`config.mk`:
```
export PLATFORM = asap7
export DESIGN_NAME = universal_ff_bank
export DESIGN_NICKNAME = d
export VERILOG_FILES = /design/src/rtl/universal_ff_bank.sv
export SDC_FILE = /design/constraint.sdc
export NUM_CORES = 1
export LEC_CHECK = 0
export ABC_AREA = 1
export BUFFER_PORTS_ARGS = -buffer_cell BUFx2_ASAP7_75t_R
export CAP_MARGIN = 40
export CORE_MARGIN = 2
export CORE_UTILIZATION = 60
export CORNER = TC
export DETAILED_ROUTE_END_ITERATION = 10
export GPL_TIMING_DRIVEN = 0
export PLACE_DENSITY = 0.87
export SLEW_MARGIN = 20
export SYNTH_ARGS = -nofsm -noshare
export SYNTH_HDL_FRONTEND = slang
export SYNTH_SLANG_ARGS = --single-unit
```
`constraint.sdc`:
```
# times in ps, capacitances in fF
create_clock -name clk -period 589 [get_ports clk]
set_clock_uncertainty 5 [all_clocks]
set_input_delay 88.35 -clock clk [delete_from_list [all_inputs] [get_ports clk]]
set_output_delay 88.35 -clock clk [all_outputs]
set_load 2 [all_outputs]
```
`src/rtl/universal_ff_bank.sv`:
```
// Bank of WIDTH flip-flops with per-cycle D/T/JK/SR mode, change report and counter.
// Define UFF_SR_ERR_EN to add the sr_err flag for S=R=1 in SR mode.
module universal_ff_bank #(
    parameter int               WIDTH     = 8,
    parameter int               CNT_W     = 16,
    parameter logic [WIDTH-1:0] RESET_VAL = {WIDTH{1'b0}}
) (
    input  logic             clk,
    input  logic             reset,
    input  logic             en,
    input  logic             clr,
    input  logic [1:0]       mode,
    input  logic [WIDTH-1:0] a,
    input  logic [WIDTH-1:0] b,
    output logic [WIDTH-1:0] Q,
    output logic [WIDTH-1:0] Qn,
    output logic [WIDTH-1:0] chg,
    output logic [CNT_W-1:0] chg_cnt
`ifdef UFF_SR_ERR_EN
    ,
    output logic             sr_err
`endif
);

    localparam logic [1:0] MODE_D  = 2'b00;
    localparam logic [1:0] MODE_T  = 2'b01;
    localparam logic [1:0] MODE_JK = 2'b10;
    localparam logic [1:0] MODE_SR = 2'b11;

    localparam logic [CNT_W-1:0] CNT_MAX = {CNT_W{1'b1}};

    logic [WIDTH-1:0] qn;
    logic [WIDTH-1:0] delta;
    logic             any_chg;
    logic             cnt_sat;

    always_comb begin
        qn = Q;
        for (int i = 0; i < WIDTH; i++) begin
            case (mode)
                MODE_D:  qn[i] = a[i];
                MODE_T:  qn[i] = Q[i] ^ a[i];
                MODE_JK: begin
                    case ({a[i], b[i]})
                        2'b01:   qn[i] = 1'b0;
                        2'b10:   qn[i] = 1'b1;
                        2'b11:   qn[i] = ~Q[i];
                        default: qn[i] = Q[i];
                    endcase
                end
                MODE_SR: begin
                    // S=R=1 is illegal and simply keeps the stored bit
                    case ({a[i], b[i]})
                        2'b01:   qn[i] = 1'b0;
                        2'b10:   qn[i] = 1'b1;
                        default: qn[i] = Q[i];
                    endcase
                end
                default: qn[i] = Q[i];
            endcase
        end
    end

    assign delta   = qn ^ Q;
    assign any_chg = |delta;
    assign cnt_sat = (chg_cnt == CNT_MAX);
    assign Qn      = ~Q;

    always_ff @(posedge clk or posedge reset) begin
        if (reset) begin
            Q       <= RESET_VAL;
            chg     <= '0;
            chg_cnt <= '0;
        end else if (clr) begin
            Q       <= RESET_VAL;
            chg     <= Q ^ RESET_VAL;
            chg_cnt <= '0;
        end else if (en) begin
            Q   <= qn;
            chg <= delta;
            if (any_chg && !cnt_sat) begin
                chg_cnt <= chg_cnt + 1'b1;
            end
        end else begin
            chg <= '0;
        end
    end

`ifdef UFF_SR_ERR_EN
    logic sr_hit;

    assign sr_hit = en && !clr && (mode == MODE_SR) && (|(a & b));

    always_ff @(posedge clk or posedge reset) begin
        if (reset) begin
            sr_err <= 1'b0;
        end else begin
            sr_err <= sr_hit;
        end
    end
`endif

endmodule

```
==> results of run 1 <==
## worst paths after layout
kind | startpoint | to
max in group asynchronous | reset | Q[6]
hold / removal | chg_cnt[15] | chg_cnt[15]
min in group asynchronous | reset | Q[2]
setup / recovery | chg_cnt[0] | chg_cnt[13]
hold reg to reg | chg_cnt[15] | chg_cnt[15]
setup reg to reg | chg_cnt[0] | chg_cnt[13]
## stage by stage
| stage | utilization [%] | total power, uW | setup WS [ps] | hold WS [ps] |
|---|---|---|---|---|
| after global routing | 75.9 | 162 | 178 | 53.3 |
| after floorplan | - | 102 | 206 | 51.4 |
| after CTS | 75.9 | 156 | 199 | 52.0 |
| after global placement | 74.8 | 115 | 166 | 52.6 |
| final | 75.9 | 155 | 193 | 52.1 |
| after detailed placement | 74.8 | 116 | 160 | 53.3 |
## state kept, by name, summed over array words and instances (netlist names)
name	count
chg	8
Q	8
chg_cnt	16
## worst reg2reg max path, stage delays in order, from the launching register on
cell and delay, ps:
DFFASRHQNx1_ASAP7_75t_R 81, NOR2x2_ASAP7_75t_R 26, NAND2x1_ASAP7_75t_R 26, INVx1_ASAP7_75t_R 22
NAND2x2_ASAP7_75t_R 23, NOR2x1_ASAP7_75t_R 22, NAND2x1_ASAP7_75t_R 29, NOR3x1_ASAP7_75t_R 24
AOI21x1_ASAP7_75t_R 18, OAI21x1_ASAP7_75t_R 36, BUFx12f_ASAP7_75t_R 39, NAND3x1_ASAP7_75t_R 26
NAND2x2_ASAP7_75t_R 13
## logic make-up after synthesis
logic type                after synthesis  share of synthesized area, %
AOI/OAI and AO/OA                      83                          25.2
other                                   1                         0.109
DFF                                    32                          30.3
xor gates and xnor gates                5                          2.01
and+or+nand+nor                       117                          33.5
buffers and inverters                  67                          8.90
## final cells by class
class / count / area [sq um] / area share, %
Buffer: 11 / 1.09 / 2.27
Clock buffer: 7 / 0.642 / 1.33
Clock inverter: 1 / 0.0729 / 0.151
Inverter: 56 / 2.48 / 5.15
Multi-Input combinational cell: 205 / 24.3 / 50.4
Sequential cell: 32 / 12.1 / 25.2
Tap cell: 58 / 1.69 / 3.51
Tie cell: 32 / 1.40 / 2.91
Timing Repair Buffer: 60 / 4.37 / 9.09
## metal layers
metal | vias up | GRT usage (%)
M6 | 0 | 0
M2 | 1543 | 14.8
M7 | - | 0
M1 | 1137 | -
M5 | 0 | 2.66
M4 | 42 | 2.06
M3 | 189 | 13.8
## layout by cell type (no fill, tap or decap), drive strengths merged
| cell | Yosys | layout |
|---|---|---|
| AOI21 | 24 | 24 |
| NAND2 | 45 | 45 |
| NAND3 | 11 | 11 |
| AND2 | 14 | 14 |
| OA21 | 4 | 4 |
| AOI22 | 7 | 7 |
| OR4 | 1 | 1 |
| AND3 | 6 | 6 |
| TIEHI | 1 | 32 |
| INV | 56 | 57 |
| NOR3 | 3 | 3 |
| OR2 | 1 | 1 |
| XOR2 | 5 | 5 |
| AO21 | 4 | 4 |
| OAI22 | 4 | 4 |
| BUF | 11 | 78 |
| OR3 | 1 | 1 |
| NOR2 | 35 | 35 |
| OAI21 | 24 | 24 |
| DFFASRHQN | 32 | 32 |
| AO22 | 16 | 16 |
## power groups by stage
stage                     Clock, uW  Combinational [uW]  Sequential [uW]
after detailed placement          0                63.4             52.8
final                          40.8                63.1             51.4
after global routing           43.5                66.7             51.6
after CTS                      41.5                63.5             51.4
after global placement            0                62.5             52.7
after floorplan                   0                48.8             52.9
==> insert_results.sql, run 1 <==
INSERT INTO impl_metrics (metric_group, metric, value, unit) VALUES
('clocking', 'max-clock-path-buffers', '2', ''),
('yosys', 'synth_largest_area_cell', 'DFFASRHQNx1_ASAP7_75t_R', ''),
('floorplan', 'ios', '62', ''),
('pwr', 'power.ir.vdd_worst', '0.000994', 'V'),
('critical_path', 'reg2reg_depth', '12', ''),
('worst_hold_path', 'worstHoldPathCells', '1', ''),
('sta', 'setup_tns', '0', 'ps'),
('route', 'wl_m3', '396', 'um'),
('status', 'status', 'finished clean', ''),
('floorplan', 'rows', '29', ''),
('route', 'avgRoutedWirePerCell', '1.75', 'um'),
('critical_path', 'worst_ep_arrival_time', '438', 'ps'),
('yosys', 'synthesis.area_per_instance', '0.131', 'sq um'),
('critical_path', 'timing.critical_path.required', '631', 'ps'),
('route', 'drt_iter0_drc', '82', ''),
('critical_path', 'critical_path.endpoint_type', 'register', ''),
('grt', 'grt_max_degree', '33', ''),
('pwr', 'power_frac_clock', '26.3', '%'),
('yosys', 'primary_flip_flop_cell_chosen_by_synthesis_mapping', 'DFFASRHQNx1_ASAP7_75t_R', ''),
('layout', 'layout.cell_area.non_filler', '48.1', 'sq um'),
('placement', 'detailed_place.area', '47.4', 'sq um'),
('critical_path', 'critical_path.cell_chain', 'NOR2x2 > NAND2x1 > INVx1 > NAND2x2 > NOR2x1 > NAND2x1 > NOR3x1 > AOI21x1 > OAI21x1 > BUFx12f > NAND3x1 > NAND2x2', ''),
('sta', 'layout_worst_path_cycle_share', '67.2', '%'),
('layout', 'final-instance-count-excl-fill', '462', ''),
('placement', 'gp_routability_congestion', '0.571', ''),
('sta', 'final-setup-viol-count', '0', ''),
('yosys', 'synthTopCellsByArea', 'DFFASRHQNx1_ASAP7_75t_R 30%, NOR2x1_ASAP7_75t_R 7.2%, AOI21x1_ASAP7_75t_R 7.0%', ''),
('pwr', 'seq_power_share', '33.1', '%'),
('yosys', 'postSynthRegisterBits', '32', ''),
('layout', 'antennaDiodeCount', '0', ''),
('clocking', 'cts-htree-levels', '2', ''),
('critical_path', 'slowest_stage', 'DFFASRHQNx1_ASAP7_75t_R', ''),
('route', 'route.layer.m2.wl', '288', 'um'),
('sta', 'period_needed', '396', 'ps'),
('critical_path', 'critical-path-max-stage-delay', '81', 'ps'),
('yosys', 'cells_after_synth', '305', ''),
('job', 'max_cap_violations', '0', ''),
('yosys', 'synthMostInstantiatedCell', 'INVx1_ASAP7_75t_R', ''),
('critical_path', 'cpLargestDelayFamily', 'simple AND/OR/NAND/NOR gates', ''),
('floorplan', 'core_ar', '63.4', 'sq um'),
('yosys', 'post_synth_most_frequent_cells', '55 x INVx1_ASAP7_75t_R, 33 x NOR2x1_ASAP7_75t_R, 32 x DFFASRHQNx1_ASAP7_75t_R', ''),
('clocking', 'holdBufCountCts', '0', ''),
('sta', 'worst_slew_pin_slew', '143', 'ps'),
('critical_path', 'critPathKind', 'reg -> reg', ''),
('pwr', 'power_switching', '67.0', 'uW'),
('sta', 'maxClockFrequency', '2.53', 'GHz'),
('route', 'drc_errors', '0', ''),
('layout', 'drive_gt1_share', '31.9', '%'),
('yosys', 'mappedNetlistArea', '40.0', 'sq um'),
('clocking', 'clock-root-buffer', 'BUFx2_ASAP7_75t_R', ''),
('route', 'number_of_vias_per_cell_after_detailed_routing', '6.30', ''),
('critical_path', 'setup.worst_path.start_class', 'register', ''),
('clocking', 'tritoncts_clock_tree', 'done', ''),
('pwr', 'switching_fraction_of_total_power', '43.2', '%'),
('yosys', 'synth_top_area_share', '30.3', '%'),
('sta', 'unrepaired_setup_endpoints_after_global_routing', 'no', ''),
('floorplan', 'floorplan.die.width', '12.2', 'um'),
('clocking', 'cts.clk_slew.worst_paths', '33', 'ps'),
('route', 'drtAntennaViolNets', '0', ''),
('route', 'routed-via-count', '2911', ''),
('yosys', 'synthesis.yosys.warnings', '1', ''),
('critical_path', 'critical_path.max_fanout', '10', ''),
('grt', 'grt_util_all_layers', '6.85', '%'),
('critical_path', 'critical_path_buf_inv_count', '2', ''),
('clocking', 'worstSkewPairLatency', '53', 'ps'),
('pwr', 'power_per_cell_area', '3220', 'nW/um^2'),
('floorplan', 'die_area', '148', 'sq um'),
('layout', 'syn2layout_area_growth', '20.4', '%'),
('grt', 'globalRoute.totalOverflow', '0', ''),
('placement', 'place.port_buffers', '60', ''),
('route', 'top_layer_used', 'M5', '');
No activity file was read; power rests on OpenSTA's default activity.
==> inputs of run 2 (changes only) <==
Settings changed: CORE_UTILIZATION 60 to 57, PLACE_DENSITY 0.87 to 0.83.
Clock period 589 ps to 370 ps, I/O delays scaled along.
==> insert_results.sql, run 2 (synthesized netlist as in run 1, its figures left out) <==
INSERT INTO impl_metrics (metric_group, metric, value, unit) VALUES
('status', 'status', 'finished clean', ''),
('layout', 'largest_registers', 'chg_cnt (16), Q (8), chg (8)', ''),
('pwr', 'power_frac_comb', '41.2', '%'),
('route', 'drc_errors', '0', ''),
('layout', 'finish.net_count', '431', ''),
('clocking', 'holdBufCountCts', '0', ''),
('grt', 'globalRoute.totalOverflow', '0', ''),
('route', 'route.layer.m2.wl', '288', 'um'),
('sta', 'hold_violations', '0', ''),
('sta', 'timing.final.ws_setup', '13.2', 'ps'),
('sta', 'slew_headroom', '54.7', '%'),
('critical_path', 'setup.worst_path.start_class', 'register', ''),
('critical_path', 'critical_path.max_fanout', '10', ''),
('sta', 'worst_slew_pin_slew', '145', 'ps'),
('floorplan', 'floorplan.die.width', '12.4', 'um'),
('floorplan', 'die_area', '153', 'sq um'),
('pwr', 'power.internal', '148', 'uW'),
('placement', 'post-place-cells', '456', ''),
('floorplan', 'rows', '30', ''),
('route', 'drtAntennaViolNets', '0', ''),
('clocking', 'worstSkewPairLatency', '52', 'ps'),
('route', 'drt-pass1-iter-count', '3', ''),
('layout', 'syn2layout_area_growth', '22.4', '%'),
('route', 'avgRoutedWirePerCell', '1.72', 'um'),
('floorplan', 'die_h', '12.4', 'um'),
('grt', 'grt_max_degree', '33', ''),
('route', 'wl_m3', '390', 'um'),
('grt', 'vias_in_the_first_global_route', '2765', ''),
('placement', 'hpwlAfterDp', '658', 'um'),
('pwr', 'power_frac_clock', '26.9', '%'),
('pwr', 'power.ir.vdd_worst', '0.00183', 'V'),
('floorplan', 'starting_utilization_of_the_core_area', '59.4', '%'),
('clocking', 'tritoncts_clock_tree', 'done', ''),
('route', 'drt_iter0_drc', '67', ''),
('sta', 'maxClockFrequency', '2.80', 'GHz'),
('route', 'totalWireLength', '808', 'um'),
('pwr', 'power_switching', '106', 'uW'),
('clocking', 'max-clock-path-buffers', '2', ''),
('critical_path', 'critical-path-max-stage-delay', '72', 'ps'),
('clocking', 'cts-htree-levels', '2', ''),
('placement', 'detailedPlace.worstSlack', '-24.8', 'ps'),
('layout', 'max_flop_register', 'chg_cnt', ''),
('route', 'routed-via-count', '2927', ''),
('critical_path', 'critical_path_buf_inv_count', '2', ''),
('sta', 'period_needed', '357', 'ps'),
('layout', 'mostFrequentLayoutCell', 'BUFx2_ASAP7_75t_R', ''),
('pwr', 'switching_fraction_of_total_power', '41.9', '%'),
('clocking', 'cts.sinks', '32', ''),
('job', 'max_cap_violations', '0', ''),
('critical_path', 'worst_ep_arrival_time', '399', 'ps'),
('layout', 'drive_gt1_share', '33.4', '%'),
('clocking', 'cts.clk_slew.worst_paths', '33', 'ps'),
('sta', 'unrepaired_setup_endpoints_after_global_routing', 'no', ''),
('worst_hold_path', 'hold_class', 'in -> async', ''),
('floorplan', 'ios', '62', ''),
('pwr', 'seq_power_share', '31.8', '%'),
('sta', 'final-setup-viol-count', '0', ''),
('sta', 'layout_worst_path_cycle_share', '96.4', '%'),
('layout', 'final-instance-count-excl-fill', '470', ''),
('critical_path', 'slowest_stage', 'DFFASRHQNx1_ASAP7_75t_R', ''),
('layout', 'antennaDiodeCount', '0', ''),
('critical_path', 'timing.critical_path.required', '413', 'ps'),
('grt', 'grt_util_all_layers', '6.54', '%'),
('clocking', 'clock-root-buffer', 'BUFx2_ASAP7_75t_R', ''),
('sta', 'worst_hold_slack', '23.6', 'ps'),
('clocking', 'tritoncts.num_buffers', '5', ''),
('pwr', 'power.leakage', '0.0344', 'uW'),
('sta', 'report.final.slew_viol_count', '0', ''),
('critical_path', 'crit_path_frequent_cell', 'NAND2x2_ASAP7_75t_R', ''),
('placement', 'gp_routability_congestion', '0.568', ''),
('layout', 'largest_reg_flops', '16', ''),
('critical_path', 'critical_path.endpoint_type', 'register', ''),
('pwr', 'power_per_cell_area', '5190', 'nW/um^2'),
('route', 'route.m4.wl', '85', 'um'),
('floorplan', 'core_ar', '67.4', 'sq um'),
('critical_path', 'cpLargestDelayFamily', 'simple AND/OR/NAND/NOR gates', ''),
('critical_path', 'critical_path.cell_chain', 'NOR2x2 > NAND2x1 > INVx1 > NAND2x2 > NOR2x2 > NAND2x2 > NOR3x1 > AOI21x1 > OAI21x1 > BUFx12f > NAND3x1 > NAND2x2', ''),
('route', 'number_of_vias_per_cell_after_detailed_routing', '6.23', ''),
('layout', 'mostFrequentLayoutCells', '72 x BUFx2_ASAP7_75t_R, 54 x INVx1_ASAP7_75t_R, 32 x DFFASRHQNx1_ASAP7_75t_R, 32 x TIEHIx1_ASAP7_75t_R, 32 x NOR2x1_ASAP7_75t_R', ''),
('critical_path', 'critPathKind', 'reg -> reg', ''),
('placement', 'place.port_buffers', '60', ''),
('grt', 'grt_pass1_wl', '1310', 'um');
==> run 2: power groups by stage <==
stage,Combinational (uW),Clock (uW),Sequential [uW]
after floorplan,77.7,0,84.1
after global placement,99.7,0,83.9
after detailed placement,101,0,84.0
after CTS,105,69.1,80.9
after global routing,111,72.4,81.3
final,105,68.4,80.8
==> run 2: metal layers <==
layer  GRT usage [%]  up-vias  share of wire (%)
M1                 -     1151                  -
M2              14.0     1578                 36
M3              13.4      156                 48
M4              2.64       42                 11
M5              1.80        0                5.3
M6                 0        0                  0
M7                 0        -                  0
==> run 2: worst paths after layout <==
check                             from           to  slack (ps)  cells past startpoint
hold / removal                   reset         Q[2]          24                      2
hold reg to reg            chg_cnt[15]  chg_cnt[15]          54                      1
setup / recovery            chg_cnt[0]  chg_cnt[13]          13                     12
setup reg to reg            chg_cnt[0]  chg_cnt[13]          13                     12
max in group asynchronous        reset         Q[5]         299                      2
min in group clk                   clr       chg[1]          43                      3
==> run 2: cell type report <==
| type | count | area, sq um |
|---|---|---|
| Buffer | 11 | 1.12 |
| Clock inverter | 1 | 0.0729 |
| Multi-Input combinational cell | 205 | 24.4 |
| Inverter | 56 | 2.48 |
| Fill cell | 392 | 18.4 |
| Tie cell | 32 | 1.40 |
| Clock buffer | 7 | 0.714 |
| Tap cell | 60 | 1.75 |
| Sequential cell | 32 | 12.1 |
| Timing Repair Buffer | 66 | 4.90 |
==> run 2: timing repair <==
item | in CTS | in global routing
gates resized for setup | 1 | 2
pin swaps | 0 | 1
setup buffers | 5 | 1
endpoints found under the setup margin | 14 | 10
==> run 2: worst register-to-register path: stages, from the launching register on <==
cell,delay (ps)
DFFASRHQNx1_ASAP7_75t_R,72
NOR2x2_ASAP7_75t_R,23
NAND2x1_ASAP7_75t_R,25
INVx1_ASAP7_75t_R,23
NAND2x2_ASAP7_75t_R,25
NOR2x2_ASAP7_75t_R,19
NAND2x2_ASAP7_75t_R,21
NOR3x1_ASAP7_75t_R,20
AOI21x1_ASAP7_75t_R,18
OAI21x1_ASAP7_75t_R,26
BUFx12f_ASAP7_75t_R,31
NAND3x1_ASAP7_75t_R,35
NAND2x2_ASAP7_75t_R,11
==> run 2: stage by stage <==
step	total power [uW]	area (sq um)	setup TNS, ps	util (%)
2_1_floorplan	162	41.3	0	-
3_3_place_gp	184	47.5	-248	70.5
3_5_place_dp	185	47.5	-274	70.5
4_1_cts	255	48.7	0	72.4
5_1_grt	264	48.9	0	72.7
6_report	254	48.9	0	72.7
